The PDK used here is IHP SG13G2 with a modified .lib file: the timing, capacitance and power values were changed, while the .lef, .gds and wire RC files are unchanged. All results below are for the modified .lib, and differ from what the original PDK gives.

`config.mk`:
```
export PLATFORM = ihp-sg13g2
export DESIGN_NAME = mult_div_seq
export DESIGN_NICKNAME = d
export VERILOG_FILES = /design/src/rtl/mult_div_seq.sv
export SDC_FILE = /design/constraint.sdc
export NUM_CORES = 1
export LEC_CHECK = 0
export ABC_AREA = 1
export BUFFER_PORTS_ARGS = -buffer_cell sg13g2_buf_2
export CAP_MARGIN = 20
export CORE_MARGIN = 17
export CORE_UTILIZATION = 61
export CTS_BUF_LIST = sg13g2_buf_8
export DETAILED_ROUTE_END_ITERATION = 7
export LIB_FILES = /design/modified/sg13g2_stdcell_typ_1p20V_25C.lib
export PLACE_DENSITY = 0.82
export SLEW_MARGIN = 10
export SYNTH_ARGS = -nofsm -noshare
export SYNTH_HDL_FRONTEND = slang
export SYNTH_SLANG_ARGS = --single-unit
```
`constraint.sdc`:
```
create_clock -name clk -period 2.5 [get_ports clk]
set_input_delay 0.25 -clock clk [delete_from_list [all_inputs] [get_ports clk]]
set_output_delay 0.25 -clock clk [all_outputs]
set_load 0.03 [all_outputs]
```
`src/rtl/mult_div_seq.sv`:
```
// mult_div_seq: iterative signed/unsigned multiply and restoring divide with start/busy/done handshake
module mult_div_seq #(
  parameter int WIDTH = 32
) (
  input  logic             clk,
  input  logic             reset,
  input  logic             start,
  input  logic [1:0]       op,
  input  logic [WIDTH-1:0] a,
  input  logic [WIDTH-1:0] b,
  output logic             busy,
  output logic             done,
  output logic [WIDTH-1:0] hi,
  output logic [WIDTH-1:0] lo,
  output logic             div_zero
);
  localparam int CNT_W = $clog2(WIDTH + 1);
  typedef enum logic [2:0] {IDLE, PREP, RUN, FIXUP, DONE} state_t;
  state_t               state_q, state_d;
  logic [1:0]           op_q, op_d;
  logic [WIDTH-1:0]     a_q, a_d, b_q, b_d, hi_q, hi_d, lo_q, lo_d;
  logic [2*WIDTH-1:0]   acc_q, acc_d;
  logic [CNT_W-1:0]     cnt_q, cnt_d;
  logic                 neg_p_q, neg_p_d, neg_r_q, neg_r_d;
  logic                 busy_q, busy_d, done_q, done_d, dz_q, dz_d;
  logic                 is_div, sa, sb;
  logic [WIDTH-1:0]     a_mag, b_mag;
  logic [WIDTH:0]       mul_sum;
  logic [WIDTH+1:0]     div_diff;
  logic [2*WIDTH-1:0]   mul_next, div_next;
  assign is_div   = op_q[1];
  assign sa       = ~op_q[0] & a_q[WIDTH-1];
  assign sb       = ~op_q[0] & b_q[WIDTH-1];
  assign a_mag    = sa ? -a_q : a_q;
  assign b_mag    = sb ? -b_q : b_q;
  // acc holds {partial product, remaining multiplier} or {remainder, dividend/quotient bits}
  assign mul_sum  = {1'b0, acc_q[2*WIDTH-1:WIDTH]} + {1'b0, acc_q[0] ? b_q : {WIDTH{1'b0}}};
  assign mul_next = {mul_sum, acc_q[WIDTH-1:1]};
  assign div_diff = {1'b0, acc_q[2*WIDTH-1:WIDTH], acc_q[WIDTH-1]} - {2'b00, b_q};
  assign div_next = div_diff[WIDTH+1] ? {acc_q[2*WIDTH-2:WIDTH-1], acc_q[WIDTH-2:0], 1'b0}
                                      : {div_diff[WIDTH-1:0], acc_q[WIDTH-2:0], 1'b1};
  always_comb begin
    state_d = state_q;
    op_d    = op_q;
    a_d     = a_q;
    b_d     = b_q;
    acc_d   = acc_q;
    cnt_d   = cnt_q;
    neg_p_d = neg_p_q;
    neg_r_d = neg_r_q;
    hi_d    = hi_q;
    lo_d    = lo_q;
    dz_d    = dz_q;
    // handshake outputs are registered off the state, so they trail it by one cycle
    busy_d  = state_q == PREP || state_q == RUN || state_q == FIXUP;
    done_d  = state_q == DONE;
    case (state_q)
      IDLE: if (start) begin
        op_d    = op;
        a_d     = a;
        b_d     = b;
        dz_d    = 1'b0;
        state_d = PREP;
      end
      PREP: begin
        b_d     = b_mag;
        neg_p_d = sa ^ sb;
        neg_r_d = sa;
        acc_d   = {{WIDTH{1'b0}}, a_mag};
        cnt_d   = CNT_W'(WIDTH);
        dz_d    = is_div && b_q == '0;
        state_d = (is_div && b_q == '0) ? DONE : RUN;
      end
      RUN: begin
        acc_d   = is_div ? div_next : mul_next;
        cnt_d   = cnt_q - CNT_W'(1);
        state_d = cnt_q == CNT_W'(1) ? FIXUP : RUN;
      end
      FIXUP: begin
        if (is_div) begin
          lo_d = neg_p_q ? -acc_q[WIDTH-1:0] : acc_q[WIDTH-1:0];
          hi_d = neg_r_q ? -acc_q[2*WIDTH-1:WIDTH] : acc_q[2*WIDTH-1:WIDTH];
        end else begin
          {hi_d, lo_d} = neg_p_q ? -acc_q : acc_q;
        end
        state_d = DONE;
      end
      DONE: state_d = IDLE;
      default: state_d = IDLE;
    endcase
  end
  always_ff @(posedge clk) begin
    if (reset) begin
      state_q <= IDLE;
      op_q    <= '0;
      a_q     <= '0;
      b_q     <= '0;
      acc_q   <= '0;
      cnt_q   <= '0;
      neg_p_q <= 1'b0;
      neg_r_q <= 1'b0;
      hi_q    <= '0;
      lo_q    <= '0;
      busy_q  <= 1'b0;
      done_q  <= 1'b0;
      dz_q    <= 1'b0;
    end else begin
      state_q <= state_d;
      op_q    <= op_d;
      a_q     <= a_d;
      b_q     <= b_d;
      acc_q   <= acc_d;
      cnt_q   <= cnt_d;
      neg_p_q <= neg_p_d;
      neg_r_q <= neg_r_d;
      hi_q    <= hi_d;
      lo_q    <= lo_d;
      busy_q  <= busy_d;
      done_q  <= done_d;
      dz_q    <= dz_d;
    end
  end
  assign busy     = busy_q;
  assign done     = done_q;
  assign hi       = hi_q;
  assign lo       = lo_q;
  assign div_zero = dz_q;
endmodule

```
`ihp-sg13g2_excerpts/config.mk`:
```
# Excerpt of ihp-sg13g2/config.mk
# A value set with ?= is a default, which the design's own settings replace.
export DONT_USE_CELLS += \
sg13g2_lgcp_1 \
sg13g2_sighold \
sg13g2_slgcp_1 \
sg13g2_dfrbp_2
export CORE_MARGIN ?= 17.5
export PLACE_DENSITY ?= 0.65
export MIN_ROUTING_LAYER    ?= Metal2
export MAX_ROUTING_LAYER    ?= Metal5
```
`ihp-sg13g2_excerpts/tech.lef`:
```
# Excerpt of ihp-sg13g2/lef/sg13g2_tech.lef
LAYER Metal2
  TYPE ROUTING ;
  DIRECTION VERTICAL ;
  PITCH 0.48 ;
  WIDTH 0.20 ;
END Metal2
LAYER Metal3
  TYPE ROUTING ;
  DIRECTION HORIZONTAL ;
  PITCH 0.42 ;
  WIDTH 0.20 ;
END Metal3
LAYER Metal4
  TYPE ROUTING ;
  DIRECTION VERTICAL ;
  PITCH 0.48 ;
  WIDTH 0.20 ;
END Metal4
LAYER Metal5
  TYPE ROUTING ;
  DIRECTION HORIZONTAL ;
  PITCH 0.42 ;
  WIDTH 0.20 ;
END Metal5
# Excerpt of ihp-sg13g2/lef/sg13g2_stdcell.lef
SITE CoreSite
  CLASS CORE ;
  SIZE 0.48 BY 3.78 ;
END CoreSite
```
`ihp-sg13g2_excerpts/setRC.tcl`:
```
# Excerpt of ihp-sg13g2/setRC.tcl
# kohm/um and pF/um, for estimates until the routed wires are extracted.
set_layer_rc -layer Metal2 -resistance 2.53519E-03 -capacitance 1.69121E-04
set_layer_rc -layer Metal3 -resistance 1.54329E-03 -capacitance 1.82832E-04
set_layer_rc -layer Metal4 -resistance 6.31424E-04 -capacitance 1.66454E-04
set_layer_rc -layer Metal5 -resistance 6.84051E-04 -capacitance 8.57431E-05
set_wire_rc -signal -resistance 2.07259E-03 -capacitance 1.73072E-04
set_wire_rc -clock -resistance 2.48603E-03 -capacitance 1.44812E-04
```
`ihp-sg13g2_excerpts/modified/cells.lib`:
```
/* Modified .lib (not the original IHP SG13G2 values) */
/* Excerpt of the modified library that the flow read. It holds, for a selection of cell families,
   the type with the most instances after synthesis of run 1. It also covers part of the worst setup
   path after synthesis of run 1. Some of that path's arcs have their delay table, with only the
   index points near the path's slews and loads. Of an arc's conditions, only those that set its
   delay on the path are kept. The other tables are samples, cut to their first index points. Other
   cells, attributes and tables are omitted. */
/* /design/modified/sg13g2_stdcell_typ_1p20V_25C.lib (modified) */
library (sg13g2_stdcell_typ_1p20V_25C) {
  delay_model : table_lookup;
  capacitive_load_unit (1,pf);
  leakage_power_unit : "1pW";
  time_unit : "1ns";
  voltage_unit : "1V";
  nom_voltage : 1.2;
  power_lut_template (POWER_7x7ds1) {
    variable_1 : input_transition_time;
    variable_2 : total_output_net_capacitance;
  }
  lu_table_template (TIMING_DELAY_7x7ds1) {
    variable_1 : input_net_transition;
    variable_2 : total_output_net_capacitance;
  }
  power_lut_template (passive_POWER_7x1ds1) {
    variable_1 : input_transition_time;
  }
  cell (sg13g2_a21o_2) {
    area : 14.5152;
    pin (X) {
      direction : "output";
      function : "((A1*A2)+B1)";
      max_capacitance : 0.6;
      timing () {
        related_pin : "B1";
        timing_sense : positive_unate;
        timing_type : combinational;
        when : "(A1 * !A2)";
        cell_fall (TIMING_DELAY_7x7ds1) {
          index_1 ("0.0186, 0.0966");
          index_2 ("0.001, 0.0468, 0.078");
          values ( \
            "0.10764, 0.179477, 0.214375", \
            "0.139445, 0.21159, 0.246705" \
          );
        }
      }
    }
    pin (A1) {
      direction : "input";
      capacitance : 0.00373936;
    }
    pin (A2) {
      direction : "input";
      capacitance : 0.00373117;
    }
    pin (B1) {
      direction : "input";
      capacitance : 0.0035456;
    }
  }
  cell (sg13g2_a21oi_1) {
    area : 9.072;
    cell_leakage_power : 115.622;
    pin (Y) {
      direction : "output";
      function : "!((A1*A2)+B1)";
      max_capacitance : 0.3;
      internal_power () {
        related_pin : "B1";
        rise_power (POWER_7x7ds1) {
          index_1 ("0.0186, 0.0966, 0.174");
          index_2 ("0.001, 0.0234, 0.039");
          values ( \
            "0.00251345, 0.00301494, 0.00296867", \
            "0.00244683, 0.00273601, 0.00278984", \
            "0.00261942, 0.00265021, 0.0027169" \
          );
        }
      }
    }
    pin (A1) {
      direction : "input";
      capacitance : 0.00388796;
    }
    pin (A2) {
      direction : "input";
      capacitance : 0.00393384;
    }
    pin (B1) {
      direction : "input";
      capacitance : 0.00371299;
    }
  }
  cell (sg13g2_and2_1) {
    area : 9.072;
    cell_leakage_power : 101.831;
    pin (X) {
      direction : "output";
      function : "(A*B)";
      max_capacitance : 0.3;
      timing () {
        related_pin : "A";
        timing_sense : positive_unate;
        timing_type : combinational;
        cell_rise (TIMING_DELAY_7x7ds1) {
          index_1 ("0.0186, 0.0966, 0.174");
          index_2 ("0.001, 0.0234, 0.039");
          values ( \
            "0.0583418, 0.118872, 0.157331", \
            "0.0866687, 0.148056, 0.186447", \
            "0.105258, 0.167372, 0.205962" \
          );
        }
      }
    }
    pin (A) {
      direction : "input";
      capacitance : 0.00244086;
    }
    pin (B) {
      direction : "input";
      capacitance : 0.00243468;
    }
  }
  cell (sg13g2_buf_1) {
    area : 7.2576;
    cell_leakage_power : 137.896;
    pin (X) {
      direction : "output";
      function : "A";
      max_capacitance : 0.3;
    }
    pin (A) {
      direction : "input";
      capacitance : 0.00287451;
    }
  }
  cell (sg13g2_buf_16) {
    area : 45.36;
    pin (X) {
      direction : "output";
      function : "A";
      max_capacitance : 4.8;
      timing () {
        related_pin : "A";
        timing_sense : positive_unate;
        timing_type : combinational;
        cell_fall (TIMING_DELAY_7x7ds1) {
          index_1 ("0.0186, 0.0966, 0.174");
          index_2 ("0.001, 0.3744");
          values ( \
            "0.0568106, 0.116604", \
            "0.0901413, 0.151099", \
            "0.112271, 0.175067" \
          );
        }
      }
    }
    pin (A) {
      direction : "input";
      capacitance : 0.0216534;
    }
  }
  cell (sg13g2_dfrbpq_1) {
    area : 48.9888;
    cell_leakage_power : 428.833;
    pin (Q) {
      direction : "output";
      function : "IQ";
      max_capacitance : 0.3;
      timing () {
        related_pin : "CLK";
        timing_sense : non_unate;
        timing_type : rising_edge;
        cell_fall (TIMING_DELAY_7x7ds1) {
          index_1 ("0.0186, 0.0966, 0.174");
          index_2 ("0.001, 0.0234, 0.039");
          values ( \
            "0.155828, 0.211209, 0.246168", \
            "0.193813, 0.249322, 0.284419", \
            "0.219349, 0.274828, 0.309887" \
          );
        }
      }
    }
    pin (CLK) {
      direction : "input";
      capacitance : 0.00293586;
      internal_power () {
        rise_power (passive_POWER_7x1ds1) {
          index_1 ("0.0186, 0.0966, 0.174");
          values ( \
            "0.0157969, 0.0152445, 0.0152823" \
          );
        }
      }
    }
    pin (D) {
      direction : "input";
      capacitance : 0.0015048;
    }
    pin (RESET_B) {
      direction : "input";
      capacitance : 0.00539186;
    }
    ff (IQ,IQN) {
      clear : "RESET_B'";
      clocked_on : "CLK";
      next_state : "D";
    }
  }
  cell (sg13g2_inv_1) {
    area : 5.4432;
    cell_leakage_power : 49.1425;
    pin (Y) {
      direction : "output";
      function : "!(A)";
      max_capacitance : 0.3;
    }
    pin (A) {
      direction : "input";
      capacitance : 0.0028101;
    }
  }
  cell (sg13g2_inv_8) {
    area : 18.144;
    pin (Y) {
      direction : "output";
      function : "!(A)";
      max_capacitance : 2.4;
      timing () {
        related_pin : "A";
        timing_sense : negative_unate;
        timing_type : combinational;
        cell_fall (TIMING_DELAY_7x7ds1) {
          index_1 ("0.0186, 0.0966");
          index_2 ("0.001, 0.1872, 0.312");
          values ( \
            "0.0135465, 0.0614672, 0.0910741", \
            "0.0264221, 0.100203, 0.132531" \
          );
        }
      }
    }
    pin (A) {
      direction : "input";
      capacitance : 0.0220017;
    }
  }
  cell (sg13g2_nand2_1) {
    area : 7.2576;
    cell_leakage_power : 58.4968;
    pin (Y) {
      direction : "output";
      function : "!(A*B)";
      max_capacitance : 0.3;
    }
    pin (A) {
      direction : "input";
      capacitance : 0.00331882;
    }
    pin (B) {
      direction : "input";
      capacitance : 0.00342484;
    }
  }
  cell (sg13g2_nand2_2) {
    area : 10.8864;
    pin (Y) {
      direction : "output";
      function : "!(A*B)";
      max_capacitance : 0.6;
      timing () {
        related_pin : "A";
        timing_sense : negative_unate;
        timing_type : combinational;
        cell_rise (TIMING_DELAY_7x7ds1) {
          index_1 ("0.0186, 0.0966, 0.174");
          index_2 ("0.001, 0.0468");
          values ( \
            "0.0192181, 0.0814915", \
            "0.0366336, 0.121591", \
            "0.0450484, 0.153185" \
          );
        }
      }
    }
    pin (A) {
      direction : "input";
      capacitance : 0.00643036;
    }
    pin (B) {
      direction : "input";
      capacitance : 0.0065701;
    }
  }
  cell (sg13g2_nor2_1) {
    area : 7.2576;
    cell_leakage_power : 70.485;
    pin (Y) {
      direction : "output";
      function : "!(A+B)";
      max_capacitance : 0.3;
      internal_power () {
        related_pin : "B";
        rise_power (POWER_7x7ds1) {
          index_1 ("0.0186, 0.0966, 0.174");
          index_2 ("0.001, 0.0234");
          values ( \
            "0.00272673, 0.00323673", \
            "0.0026249, 0.00292754", \
            "0.002813, 0.00290054" \
          );
        }
      }
    }
    pin (A) {
      direction : "input";
      capacitance : 0.00310149;
    }
    pin (B) {
      direction : "input";
      capacitance : 0.00297744;
    }
  }
  cell (sg13g2_nor2_2) {
    area : 10.8864;
    pin (Y) {
      direction : "output";
      function : "!(A+B)";
      max_capacitance : 0.3;
      timing () {
        related_pin : "B";
        timing_sense : negative_unate;
        timing_type : combinational;
        cell_rise (TIMING_DELAY_7x7ds1) {
          index_1 ("0.0186, 0.0966");
          index_2 ("0.001, 0.0234");
          values ( \
            "0.0192578, 0.0615767", \
            "0.0319826, 0.08261" \
          );
        }
      }
    }
    pin (A) {
      direction : "input";
      capacitance : 0.00591939;
    }
    pin (B) {
      direction : "input";
      capacitance : 0.00571641;
    }
  }
  cell (sg13g2_o21ai_1) {
    area : 9.072;
    cell_leakage_power : 77.2504;
    pin (Y) {
      direction : "output";
      function : "!((A1+A2)*B1)";
      max_capacitance : 0.3;
      timing () {
        related_pin : "A1";
        timing_sense : negative_unate;
        timing_type : combinational;
        cell_rise (TIMING_DELAY_7x7ds1) {
          index_1 ("0.0186, 0.0966, 0.174");
          index_2 ("0.001, 0.0234, 0.039");
          values ( \
            "0.0614942, 0.205737, 0.304505", \
            "0.0877204, 0.235549, 0.334578", \
            "0.104773, 0.261064, 0.360455" \
          );
        }
      }
    }
    pin (A1) {
      direction : "input";
      capacitance : 0.00401214;
    }
    pin (A2) {
      direction : "input";
      capacitance : 0.00397531;
    }
    pin (B1) {
      direction : "input";
      capacitance : 0.00381946;
    }
  }
  cell (sg13g2_or2_1) {
    area : 9.072;
    cell_leakage_power : 79.2775;
    pin (X) {
      direction : "output";
      function : "(A+B)";
      max_capacitance : 0.3;
      timing () {
        related_pin : "A";
        timing_sense : positive_unate;
        timing_type : combinational;
        cell_rise (TIMING_DELAY_7x7ds1) {
          index_1 ("0.0186, 0.0966");
          index_2 ("0.001, 0.0234");
          values ( \
            "0.0298744, 0.0648407", \
            "0.0495711, 0.0848148" \
          );
        }
      }
    }
    pin (A) {
      direction : "input";
      capacitance : 0.00330813;
    }
    pin (B) {
      direction : "input";
      capacitance : 0.00307814;
    }
  }
  cell (sg13g2_tiehi) {
    area : 7.2576;
    cell_leakage_power : 43.5496;
    pin (L_HI) {
      direction : "output";
      function : "1";
    }
  }
  cell (sg13g2_xnor2_1) {
    area : 14.5152;
    cell_leakage_power : 161.657;
    pin (Y) {
      direction : "output";
      function : "!(A^B)";
      max_capacitance : 0.3;
      timing () {
        related_pin : "A";
        timing_sense : non_unate;
        timing_type : combinational;
        cell_rise (TIMING_DELAY_7x7ds1) {
          index_1 ("0.0186, 0.0966");
          index_2 ("0.001, 0.0234, 0.039");
          values ( \
            "0.0495005, 0.169638, 0.251476", \
            "0.0745634, 0.198911, 0.28108" \
          );
        }
      }
    }
    pin (A) {
      direction : "input";
      capacitance : 0.00697102;
    }
    pin (B) {
      direction : "input";
      capacitance : 0.0063095;
    }
  }
}
```
Results with the modified .lib:
==> After elaboration in Yosys (flattened, before gate mapping) <==
Index checks and enable logic that the tools add are counted.
{ "classes": {"n_reduce_logical": 10, "n_eq_ne": 7, "bitwise_logic": 4, "n_addsub": 8, "n_mux": 20} }
{ "ops": {"columns": ["cell", "n"], "rows": [
  ["$mux W32", 8],
  ["$mux W64", 3],
  ["$neg A32 Y32", 4],
  ["$pmux W64 S2", 1],
  ["$neg A64 Y64", 1],
  ["$pmux W32 S2", 1],
  ["$sub A33 B32 Y34", 1],
  ["$add A32 B32 Y33", 1],
  ["$logic_not A32 Y1", 1],
  ["$pmux W3 S4", 1],
  ["$pmux W6 S2", 1],
  ["$eq A3 B2 Y1 const B", 2],
  ["$eq A6 B1 Y1 const B", 1],
  ["$mux W3", 2],
  ["$sub A6 B1 Y6 const B", 1],
  ["$ne A2 B2 Y1 const B", 2],
  ["$reduce_and A2 Y1", 2],
  ["$reduce_bool A2 Y1", 2],
  ["$eq A3 B1 Y1 const B", 1],
  ["$eq A3 B3 Y1 const B", 1],
  ["$logic_not A3 Y1", 1],
  ["$reduce_and A3 Y1", 1],
  ["$and A1 B1 Y1", 2],
  ["$logic_or A1 B1 Y1", 2],
  ["5 further kinds", 6]
]} }
{ "totals": {"output_inout_bits": 67, "in_bits": 69, "elab_cells": 62, "ff_bits": 208} }

==> Longest topological paths before layout <==
Gate-level depths: netlist of run 1.
{ "logic_depth": {"word_depth": 4, "depth_mapped": 48, "ltp_nobuf": 45} }

==> Least setup slack after synthesis of run 1 <==
OpenSTA, ideal clock, no wires.
{ "synth_path": {"path_kind": "register -> register", "startpoint": "reg acc_q[0]", "endpoint": "reg hi_q[27], in the netlist hi[27]", "arrival_ns": 2.193, "stages_incl_launch_ff": 39, "path_slack_ns": 0.189, "cell_sequence": "dfrbpq_1 > buf_16 > nor3_2 > nand2_2 > nor2_2 > nand2_2 > nor2_2 > nand2_2 > nor2_2 > nand2_2 > nor2_2 > nand2_2 > nor2_2 > nand2_2 > nor2_2 > nand2_2 > nor2_2 > nand2_2 > (+3 left out) > nand2_2 > nor3_2 > nand2_2 > nor3_2 > nand2_2 > nor3_2 > nand3_1 > nand2_2 > inv_8 > nor2_2 > inv_4 > a21oi_2 > inv_4 > a21o_2 > nor2_2 > nor2_2 > nor3_2 > nor2_2"} }
{ "synth_between": {"elab_chain_len": 3} }
{ "synth_rtl": {"columns": ["element", "line_no", "source"], "rows": [
  ["start: declaration", "22", "logic [2*WIDTH-1:0] acc_q, acc_d;"],
  ["start signal: assignment", "98", "acc_q <= '0;"],
  ["start signal: assignment", "112", "acc_q <= acc_d;"],
  ["$neg A64 Y64", "84", "{hi_d, lo_d} = neg_p_q ? -acc_q : acc_q;"],
  ["$mux W64", "84", null],
  ["$mux W32", "80", "if (is_div) begin"],
  ["end signal: assignment", "116", "hi_q <= hi_d;"],
  ["end: declaration", "21", "logic [WIDTH-1:0] a_q, a_d, b_q, b_d, hi_q, hi_d, lo_q, lo_d;"]
]} }
No other way between the ends.
A chain may end at the register's enable or synchronous reset.

==> Worst setup path after layout of run 1 <==
{ "layout_path": {"startpoint": "reg b_q[2]", "endpoint": "reg b_q[3]"} }
{ "layout_between": {"elab_chain_len": 3} }
{ "layout_rtl": {"columns": ["element", "line_no", "source"], "rows": [
  ["start: declaration", "21", null],
  ["start signal: assignment", "97", "b_q <= '0;"],
  ["start signal: assignment", "111", "b_q <= b_d;"],
  ["$neg A32 Y32", "35", "assign b_mag = sb ? -b_q : b_q;"],
  ["$mux W32", "35", null],
  ["$pmux W32 S2", "57", "case (state_q)"]
]} }
No other way between the ends. The select of a mux whose other input is x is not followed.

==> The excerpt's cells in the synthesized netlist of run 1 <==
{ "synth_cells_by_type": {"columns": ["cell", "n", "total_area_um2"], "rows": [
  ["nor2_1", 619, 4492.5],
  ["a21oi_1", 262, 2376.9],
  ["dfrbpq_1", 208, 10189.7],
  ["inv_1", 154, 838.3],
  ["o21ai_1", 139, 1261.0],
  ["buf_1", 125, 907.2],
  ["xnor2_1", 92, 1335.4],
  ["nand2_1", 54, 391.9],
  ["nor2_2", 41, 446.3],
  ["nand2_2", 28, 304.8],
  ["buf_16", 4, 181.4],
  ["and2_1", 4, 36.3],
  ["or2_1", 2, 18.1],
  ["inv_8", 1, 18.1],
  ["a21o_2", 1, 14.5],
  ["tiehi", 1, 7.3],
  ["types not in the excerpt (20)", 528, 5711.5],
  ["all cells", 2263, 28531.3]
]} }

==> Cell delays on the worst setup path before layout of run 1 <==
OpenSTA, ideal clock, no wires.
{ "synth_launch": {"path_kind": "register -> register", "launch_clk_at_ns": 0.0000} }
{ "synth_path_arcs": {"columns": ["cell", "arc", "edge_in_out", "input_transition_ns", "fanout", "output_load_pF", "arc_delay_ns", "out_arrival_ns"], "rows": [
  ["dfrbpq_1", "CLK -> Q", "rise -> fall", 0.0000, 1, 0.0213, 0.1969, 0.1969],
  ["buf_16", "A -> X", "fall -> fall", 0.0734, 10, 0.0408, 0.0867, 0.2836],
  ["nor3_2", "A -> Y", "fall -> rise", 0.0228, 2, 0.0096, 0.0680, 0.3515],
  ["nand2_2", "A -> Y", "rise -> fall", 0.0606, 2, 0.0088, 0.0547, 0.4062],
  ["nor2_2", "B -> Y", "fall -> rise", 0.0430, 2, 0.0096, 0.0405, 0.4467],
  ["nand2_2", "A -> Y", "rise -> fall", 0.0379, 2, 0.0088, 0.0480, 0.4946],
  ["nor2_2", "B -> Y", "fall -> rise", 0.0397, 2, 0.0096, 0.0398, 0.5344],
  ["nand2_2", "A -> Y", "rise -> fall", 0.0375, 2, 0.0088, 0.0479, 0.5823],
  ["nor2_2", "B -> Y", "fall -> rise", 0.0397, 2, 0.0096, 0.0398, 0.6221],
  ["nand2_2", "A -> Y", "rise -> fall", 0.0375, 2, 0.0088, 0.0479, 0.6700],
  ["nor2_2", "B -> Y", "fall -> rise", 0.0397, 2, 0.0096, 0.0398, 0.7097],
  ["nand2_2", "A -> Y", "rise -> fall", 0.0375, 2, 0.0088, 0.0479, 0.7576],
  ["(+15 left out)", null, null, null, null, null, null, null],
  ["nand3_1", "A -> Y", "rise -> fall", 0.0646, 1, 0.0063, 0.0874, 1.5978],
  ["nand2_2", "A -> Y", "fall -> rise", 0.0779, 5, 0.0404, 0.1009, 1.6987],
  ["inv_8", "A -> Y", "rise -> fall", 0.0920, 6, 0.0234, 0.0344, 1.7331],
  ["nor2_2", "B -> Y", "fall -> rise", 0.0232, 2, 0.0175, 0.0516, 1.7847],
  ["inv_4", "A -> Y", "rise -> fall", 0.0556, 3, 0.0163, 0.0300, 1.8147],
  ["a21oi_2", "B1 -> Y", "fall -> rise", 0.0211, 3, 0.0214, 0.0950, 1.9097],
  ["inv_4", "A -> Y", "rise -> fall", 0.1084, 2, 0.0090, 0.0348, 1.9445],
  ["a21o_2", "B1 -> X", "fall -> fall", 0.0236, 4, 0.0189, 0.1378, 2.0823],
  ["nor2_2", "B -> Y", "fall -> rise", 0.0505, 1, 0.0059, 0.0344, 2.1167],
  ["nor2_2", "B -> Y", "rise -> fall", 0.0297, 1, 0.0055, 0.0178, 2.1345],
  ["nor3_2", "C -> Y", "fall -> rise", 0.0139, 1, 0.0059, 0.0415, 2.1759],
  ["nor2_2", "B -> Y", "rise -> fall", 0.0456, 1, 0.0015, 0.0168, 2.1927]
]} }
{ "synth_path_end": {"arrival_ns": 2.1927, "t_required_ns": 2.3819, "path_slack_ns": 0.1892} }

Results with the modified .lib:
==> impl_metrics.env, run 1 <==
export IMPL_root_buffer="sg13g2_buf_8"
export IMPL_pins_over_their_fanout_limit=0
export IMPL_synth_top_cells_by_area="sg13g2_dfrbpq_1 36%, sg13g2_nor2_1 16%, sg13g2_a21oi_1 8.3%, sg13g2_nor3_1 7.5%, sg13g2_xnor2_1 4.7%"
export IMPL_worst_endpoint_arrival_ps=2840
export IMPL_synth_top_area_frac=0.357
export IMPL_io_pin_count=136
export IMPL_critPathCaptureType="register"
export IMPL_post_route_cells_drive_above_1_share=0.146
export IMPL_starting_drt_drc_count=1181
export IMPL_reg2reg_depth=35
export IMPL_status="finished, violations left"
export IMPL_synth_cells_most_frequent="619 x sg13g2_nor2_1, 262 x sg13g2_a21oi_1, 235 x sg13g2_nor3_1"
export IMPL_synth_cells=2263
export IMPL_postLayoutSetupSlackWorst_ps=-182
export IMPL_clock_skew_final_ps=9.13
export IMPL_route_detailed_drc=0
export IMPL_globalRoute_busiestLayer="Metal2"
export IMPL_design_final_nets=2825
export IMPL_postCtsHoldBufs=0
export IMPL_clk_latency_ps=270
export IMPL_placementRows=56
export IMPL_number_of_global_route_vias_before_repair=15700
export IMPL_max_clock_freq_ghz=0.373
export IMPL_critical_path_max_fanout=4
export IMPL_worst_path_most_repeated_cell="sg13g2_buf_1"
export IMPL_grt_pass1_wl_mm=99.1
export IMPL_cts_made_buffers=31
export IMPL_global_route_usage_total=0.130
export IMPL_worst_slew_pin_transition_ps=596
export IMPL_globalRoutemetal2Util=0.317
export IMPL_slew_viol_final=0
export IMPL_yosys_area_top_type="sg13g2_dfrbpq_1"
export IMPL_antenna_found_initial=0
export IMPL_worst_setup_hold_path_clk_slew_ps=30
export IMPL_postSynthAreaPerCell_um2=12.6
export IMPL_grtUsagemetal4=0.00270
export IMPL_total_power_mw=11.3
export IMPL_fillcell_total=2284
export IMPL_critical_path_slowest_cell="sg13g2_dfrbpq_2"
export IMPL_global_route_usage_metal3=0.211
export IMPL_routabilityCongestion=0.512
export IMPL_route_detailed_vias_per_inst=5.97
export IMPL_synth_seq_cells=208
export IMPL_overflow=0
export IMPL_firstDrtPassIters=5
export IMPL_routedWlPerCell_um=23.7
export IMPL_ff_latch_area_mm2=0.0102
export IMPL_total_standard_cell_area_after_synthesis_mm2=0.0285
export IMPL_dp_hpwl_mm=50.6
export IMPL_antenna_left=0
export IMPL_final_hold_viol_count=0
export IMPL_power_leakage_nw=786
export IMPL_hold_depth=3
export IMPL_grt_max_degree=9
export IMPL_crit_type="register to register"
export IMPL_clock_tree_buffer_depth=3
export IMPL_well_taps=0
export IMPL_slew_headroom=0.762
export IMPL_floorplan_initialDensity=0.625
export IMPL_kind_of_path_behind_the_tightest_hold_check="input port to register"
export IMPL_flow_area_growth_from_synthesis_pct=15.2
export IMPL_detailroute_via_count=16500
export IMPL_multi_input_comb_area_mm2=0.0158
export IMPL_clock_sinks=208
export IMPL_tritoncts="built"
export IMPL_final_period_utilization=1.07
export IMPL_yosysWarnings=1
export IMPL_buffer_ports_inserted=135
export IMPL_clock_tree_htree_level_count=2
export IMPL_period_needed_ps=2680
export IMPL_floorplan_die_width_um=250
export IMPL_ys_seq_area_frac=0.357
export IMPL_crit_required_ps=2650
export IMPL_core_region_area_mm2=0.0456
export IMPL_drv_cap=0
export IMPL_synth_cell_type_count=36
export IMPL_dieHeight_um=250
export IMPL_violations_in_the_final_reports="setup timing"
export IMPL_ir_drop_worst_case_vdd_mv=8.16
export IMPL_wirelength_routed_mm=65.4
export IMPL_antenna_cells=0
export IMPL_post_synth_top_count_cell="sg13g2_nor2_1"
export IMPL_dieArea_mm2=0.0626
export IMPL_critical_path_max_stage_delay_ps=230
export IMPL_fin_worst_hold_slack_ps=125
export IMPL_timing_final_setup_violations=1
export IMPL_grt_setup_unrepaired="true"
export IMPL_dominantRegCellSynth="sg13g2_dfrbpq_1"
export IMPL_critPathLaunchType="register"
export IMPL_powerDensity_mw_per_mm2=344
kinds of logic (layout without fill, tap and decap cells):
group,Yosys count,count (layout),share of synthesized area
AND/OR/NAND/NOR,1145,1145,0.333
AO/OA/AOI/OAI,450,450,0.152
buffers and inverters,345,631,0.0998
flip-flops,208,208,0.357
XOR/XNOR,114,114,0.0580
other,1,208,0.000254
through the flow:
stage	instance area (um2)	cells	setup slack (ps)	TNS (ps)	utilization
CTS	31700	2663	0.740	0	0.696
floorplan	30000	2470	189	0	-
detailed placement	30900	2623	-40.9	-505	0.676
global route	32900	2756	-263	-3470	0.720
global placement	30900	2623	47.3	0	0.676
finish	32900	2756	-182	-182	0.720
per-layer routing:
metal | part of all wire | wire length (um)
Metal2 | 0.49 | 32200
Metal3 | 0.43 | 28400
Metal4 | 0.073 | 4780
Metal5 | 0.0011 | 74
critical path: cells and delay by family, from the launching register on:
family,cells,cell delay [ps]
AO/OA/AOI/OAI,2,160
XOR/XNOR,1,80
buffers and inverters,30,2030
flip-flops,1,230
AND/OR/NAND/NOR,2,60
flip-flops by register name, indices dropped and copies added, names as in the netlist:
name and cells:
a_q 32, acc_q 64, b_q 32, busy 1, cnt_q 6, div_zero 1
done 1, hi 32, lo 32, neg_p_q 1, neg_r_q 1, op_q 2
state_q 3
layout make-up:
type,instances,share of cell area
Timing Repair Buffer,418,0.105
Inverter,180,0.0332
Multi-Input combinational cell,1709,0.482
Tie cell,208,0.0459
Clock buffer,33,0.0237
Sequential cell,208,0.311
report_power, final:
group	switching (mW)	internal, mW
Clock	0.938	0.925
Sequential	0.198	6.97
Combinational	1.41	0.857
Total	2.55	8.75
path summary, 6_finish.rpt:
path                              start       to  slack (ps)
worst max-delay path             b_q[2]   b_q[3]        -180
worst min-delay path              a[26]  a_q[26]         130
worst max register to register   b_q[2]   b_q[3]        -180
worst min register to register  a_q[31]  a_q[31]         270
what timing repair did:
| item | in CTS | in global routing |
|---|---|---|
| resized for setup | 17 | 90 |
| setup buffers | 7 | 94 |
| setup endpoints to repair | 45 | 75 |
| pin swaps | 10 | 34 |
cell usage in the layout (no fill, tap or decap), types with 15 or more instances in the layout:
cell type / netlist / layout
sg13g2_nand2_1: 54 / 50
sg13g2_buf_8: 22 / 41
sg13g2_nor2_2: 41 / 52
sg13g2_xor2_1: 22 / 22
sg13g2_inv_2: 16 / 21
sg13g2_buf_1: 125 / 260
sg13g2_a221oi_1: 38 / 38
sg13g2_nor3_2: 21 / 46
sg13g2_buf_2: 6 / 148
sg13g2_inv_1: 154 / 147
sg13g2_xnor2_1: 92 / 92
sg13g2_nor3_1: 235 / 210
sg13g2_tiehi: 1 / 208
sg13g2_nor2_1: 619 / 608
sg13g2_nand2b_1: 19 / 18
sg13g2_nor2b_2: 5 / 18
sg13g2_nand2_2: 28 / 32
sg13g2_dfrbpq_1: 208 / 198
sg13g2_o21ai_1: 139 / 139
sg13g2_a21oi_1: 262 / 253
sg13g2_nor2b_1: 90 / 77
sg13g2_nand3_1: 15 / 15
(Power assumes the default switching activity.)
==> run 2: changes to the inputs <==
==> constraint.sdc (replaced) <==
create_clock -name clk -period 3.3 [get_ports clk]
set_input_delay 0.33 -clock clk [delete_from_list [all_inputs] [get_ports clk]]
set_output_delay 0.33 -clock clk [all_outputs]
set_load 0.03 [all_outputs]
Results with the modified .lib:
==> run 2 against run 1 <==
Net effect:
- the flow now finishes without violations
- worst hold slack gained 83 ps
- sequential share of layout area rose by 1.4 points
- clock-buffer cell count is the same
- wire length shrank 5.8%
- die area unchanged
- setup slack better by 710 ps
- via count shrank 4.6%
- combinational power shrank 33%
- register-to-register slack better by 710 ps
- power shrank 26%
- largest cell class unchanged
- highest routed layer unchanged
==> impl_metrics.env, run 2 (synthesis gave the netlist of run 1 again) <==
export IMPL_worst_slew_pin_transition_ps=603
export IMPL_critPathLaunchType="register"
export IMPL_grt_max_degree=9
export IMPL_dieHeight_um=250
export IMPL_critical_path_slowest_cell="sg13g2_dfrbpq_1"
export IMPL_final_hold_viol_count=0
export IMPL_cts_setup_buffers=0
export IMPL_max_clock_freq_ghz=0.361
export IMPL_slew_viol_final=0
export IMPL_wire_length_on_metal4_mm=3.48
export IMPL_p_switching_mw=1.84
export IMPL_dieArea_mm2=0.0626
export IMPL_timing_setup_tns_ps=0
export IMPL_buffer_ports_inserted=135
export IMPL_detailroute_via_count=15700
export IMPL_slew_headroom=0.759
export IMPL_max_flop_register="acc_q"
export IMPL_route_detailed_drc=0
export IMPL_global_route_usage_total=0.128
export IMPL_antenna_found_initial=0
export IMPL_design_final_nets=2700
export IMPL_grt_pass1_wl_mm=97.8
export IMPL_routedWlPerCell_um=23.4
export IMPL_floorplan_die_width_um=250
export IMPL_crit_type="register to register"
export IMPL_internal_power_mw=6.51
export IMPL_final_period_utilization=0.840
export IMPL_dp_hpwl_mm=50.2
export IMPL_post_cts_resize_count=0
export IMPL_timing_final_setup_violations=0
export IMPL_power_sequential_fraction=0.650
export IMPL_metal2_wirelength_mm=30.5
export IMPL_kind_of_path_behind_the_tightest_hold_check="input port to register"
export IMPL_drv_cap=0
export IMPL_routabilityCongestion=0.518
export IMPL_critical_path_max_fanout=8
export IMPL_pins_over_their_fanout_limit=0
export IMPL_post_route_cells_drive_above_1_share=0.114
export IMPL_postLayoutSetupSlackWorst_ps=529
export IMPL_clk_latency_ps=270
export IMPL_postCtsHoldBufs=0
export IMPL_period_needed_ps=2770
export IMPL_number_of_global_route_vias_before_repair=15400
export IMPL_overflow=0
export IMPL_io_pin_count=136
export IMPL_most_common_layout_cells="619 x sg13g2_nor2_1, 262 x sg13g2_a21oi_1, 235 x sg13g2_nor3_1, 208 x sg13g2_dfrbpq_1, 208 x sg13g2_tiehi"
export IMPL_core_region_area_mm2=0.0456
export IMPL_worst_path_most_repeated_cell="sg13g2_nor2b_1"
export IMPL_root_buffer="sg13g2_buf_8"
export IMPL_power_combinational_fraction=0.182
export IMPL_clock_tree_buffer_depth=3
export IMPL_clock_power_share=0.168
export IMPL_clock_skew_final_ps=16.5
export IMPL_placementRows=56
export IMPL_worst_endpoint_arrival_ps=2920
export IMPL_ff2ff_setup_slack_ps=530
export IMPL_cts_made_buffers=31
export IMPL_layout_cells_most_common="sg13g2_nor2_1"
export IMPL_power_leakage_nw=820
export IMPL_crit_required_ps=3450
export IMPL_firstDrtPassIters=5
export IMPL_metal3RoutedLength_mm=27.5
export IMPL_antenna_left=0
export IMPL_largest_register_ffs=64
export IMPL_ir_drop_worst_case_vdd_mv=6.06
export IMPL_sw_frac_of_total=0.220
export IMPL_clock_sinks=208
export IMPL_route_detailed_vias_per_inst=5.97
export IMPL_antenna_cells=0
export IMPL_well_taps=0
export IMPL_critical_path_max_stage_delay_ps=230
export IMPL_flow_area_growth_from_synthesis_pct=10.1
export IMPL_floorplan_initialDensity=0.625
export IMPL_starting_drt_drc_count=1044
export IMPL_status="finished, final reports clean"
export IMPL_clock_tree_htree_level_count=2
export IMPL_pre_cts_ws_ps=591
export IMPL_critPathCaptureType="register"
export IMPL_grt_setup_unrepaired="false"
export IMPL_wirelength_routed_mm=61.7
export IMPL_tritoncts="built"
export IMPL_worst_setup_hold_path_clk_slew_ps=30
export IMPL_powerDensity_mw_per_mm2=266
## run 2: cell count changes in the layout (fill, tap and decap cells not counted), moves of 13 or more
cell            before  now
sg13g2_nor3_1      210  235
sg13g2_nor2b_1      77   90
sg13g2_nor2b_2      18    5
sg13g2_nor3_2       46   21
sg13g2_buf_1       260  156
## run 2: cell type report
type,instances,area [um2]
repair buffers,293,2380
fillers,2434,14200
multi-input cells,1709,15500
inverters,180,1070
clock buffers,33,778
tie cells,208,1510
flip-flops and latches,208,10200
## run 2: final timing paths
path / cells after the start / from / to
hold reg to reg: 2 / a_q[31] / a_q[31]
setup / recovery: 46 / acc_q[31] / acc_q[55]
hold / removal: 3 / a[18] / a_q[18]
setup reg to reg: 46 / acc_q[31] / acc_q[55]
## run 2: routing by layer
layer,GRT usage,part of all wire,up-vias
Metal4,0.00346,0.056,15
Metal2,0.310,0.50,7056
Metal5,0.000557,0.0023,-
Metal3,0.208,0.45,578
Metal1,-,-,8064
## run 2: stage by stage
step	util	power [mW]	hold slack, ps	instance area (um2)	instances
final	0.688	8.35	208	31400	2631
after global routing	0.688	8.62	180	31400	2631
after CTS	0.688	8.33	187	31400	2631
after detailed placement	0.671	6.96	260	30600	2598
after global placement	0.671	6.91	261	30600	2598
after floorplan	-	6.65	247	30000	2470
## run 2: worst max-delay path: cells and delay by family (launching register included)
kind	cells	cell delay [ps]
buffers and inverters	5	470
and+or+nand+nor	41	1950
DFF	1	230
## run 2: power groups by stage
stage	clock, mW	combinational [mW]	sequential, mW
floorplan	0	1.22	5.43
global placement	0	1.45	5.46
detailed placement	0	1.49	5.47
CTS	1.41	1.50	5.42
global route	1.50	1.67	5.44
finish	1.41	1.52	5.43
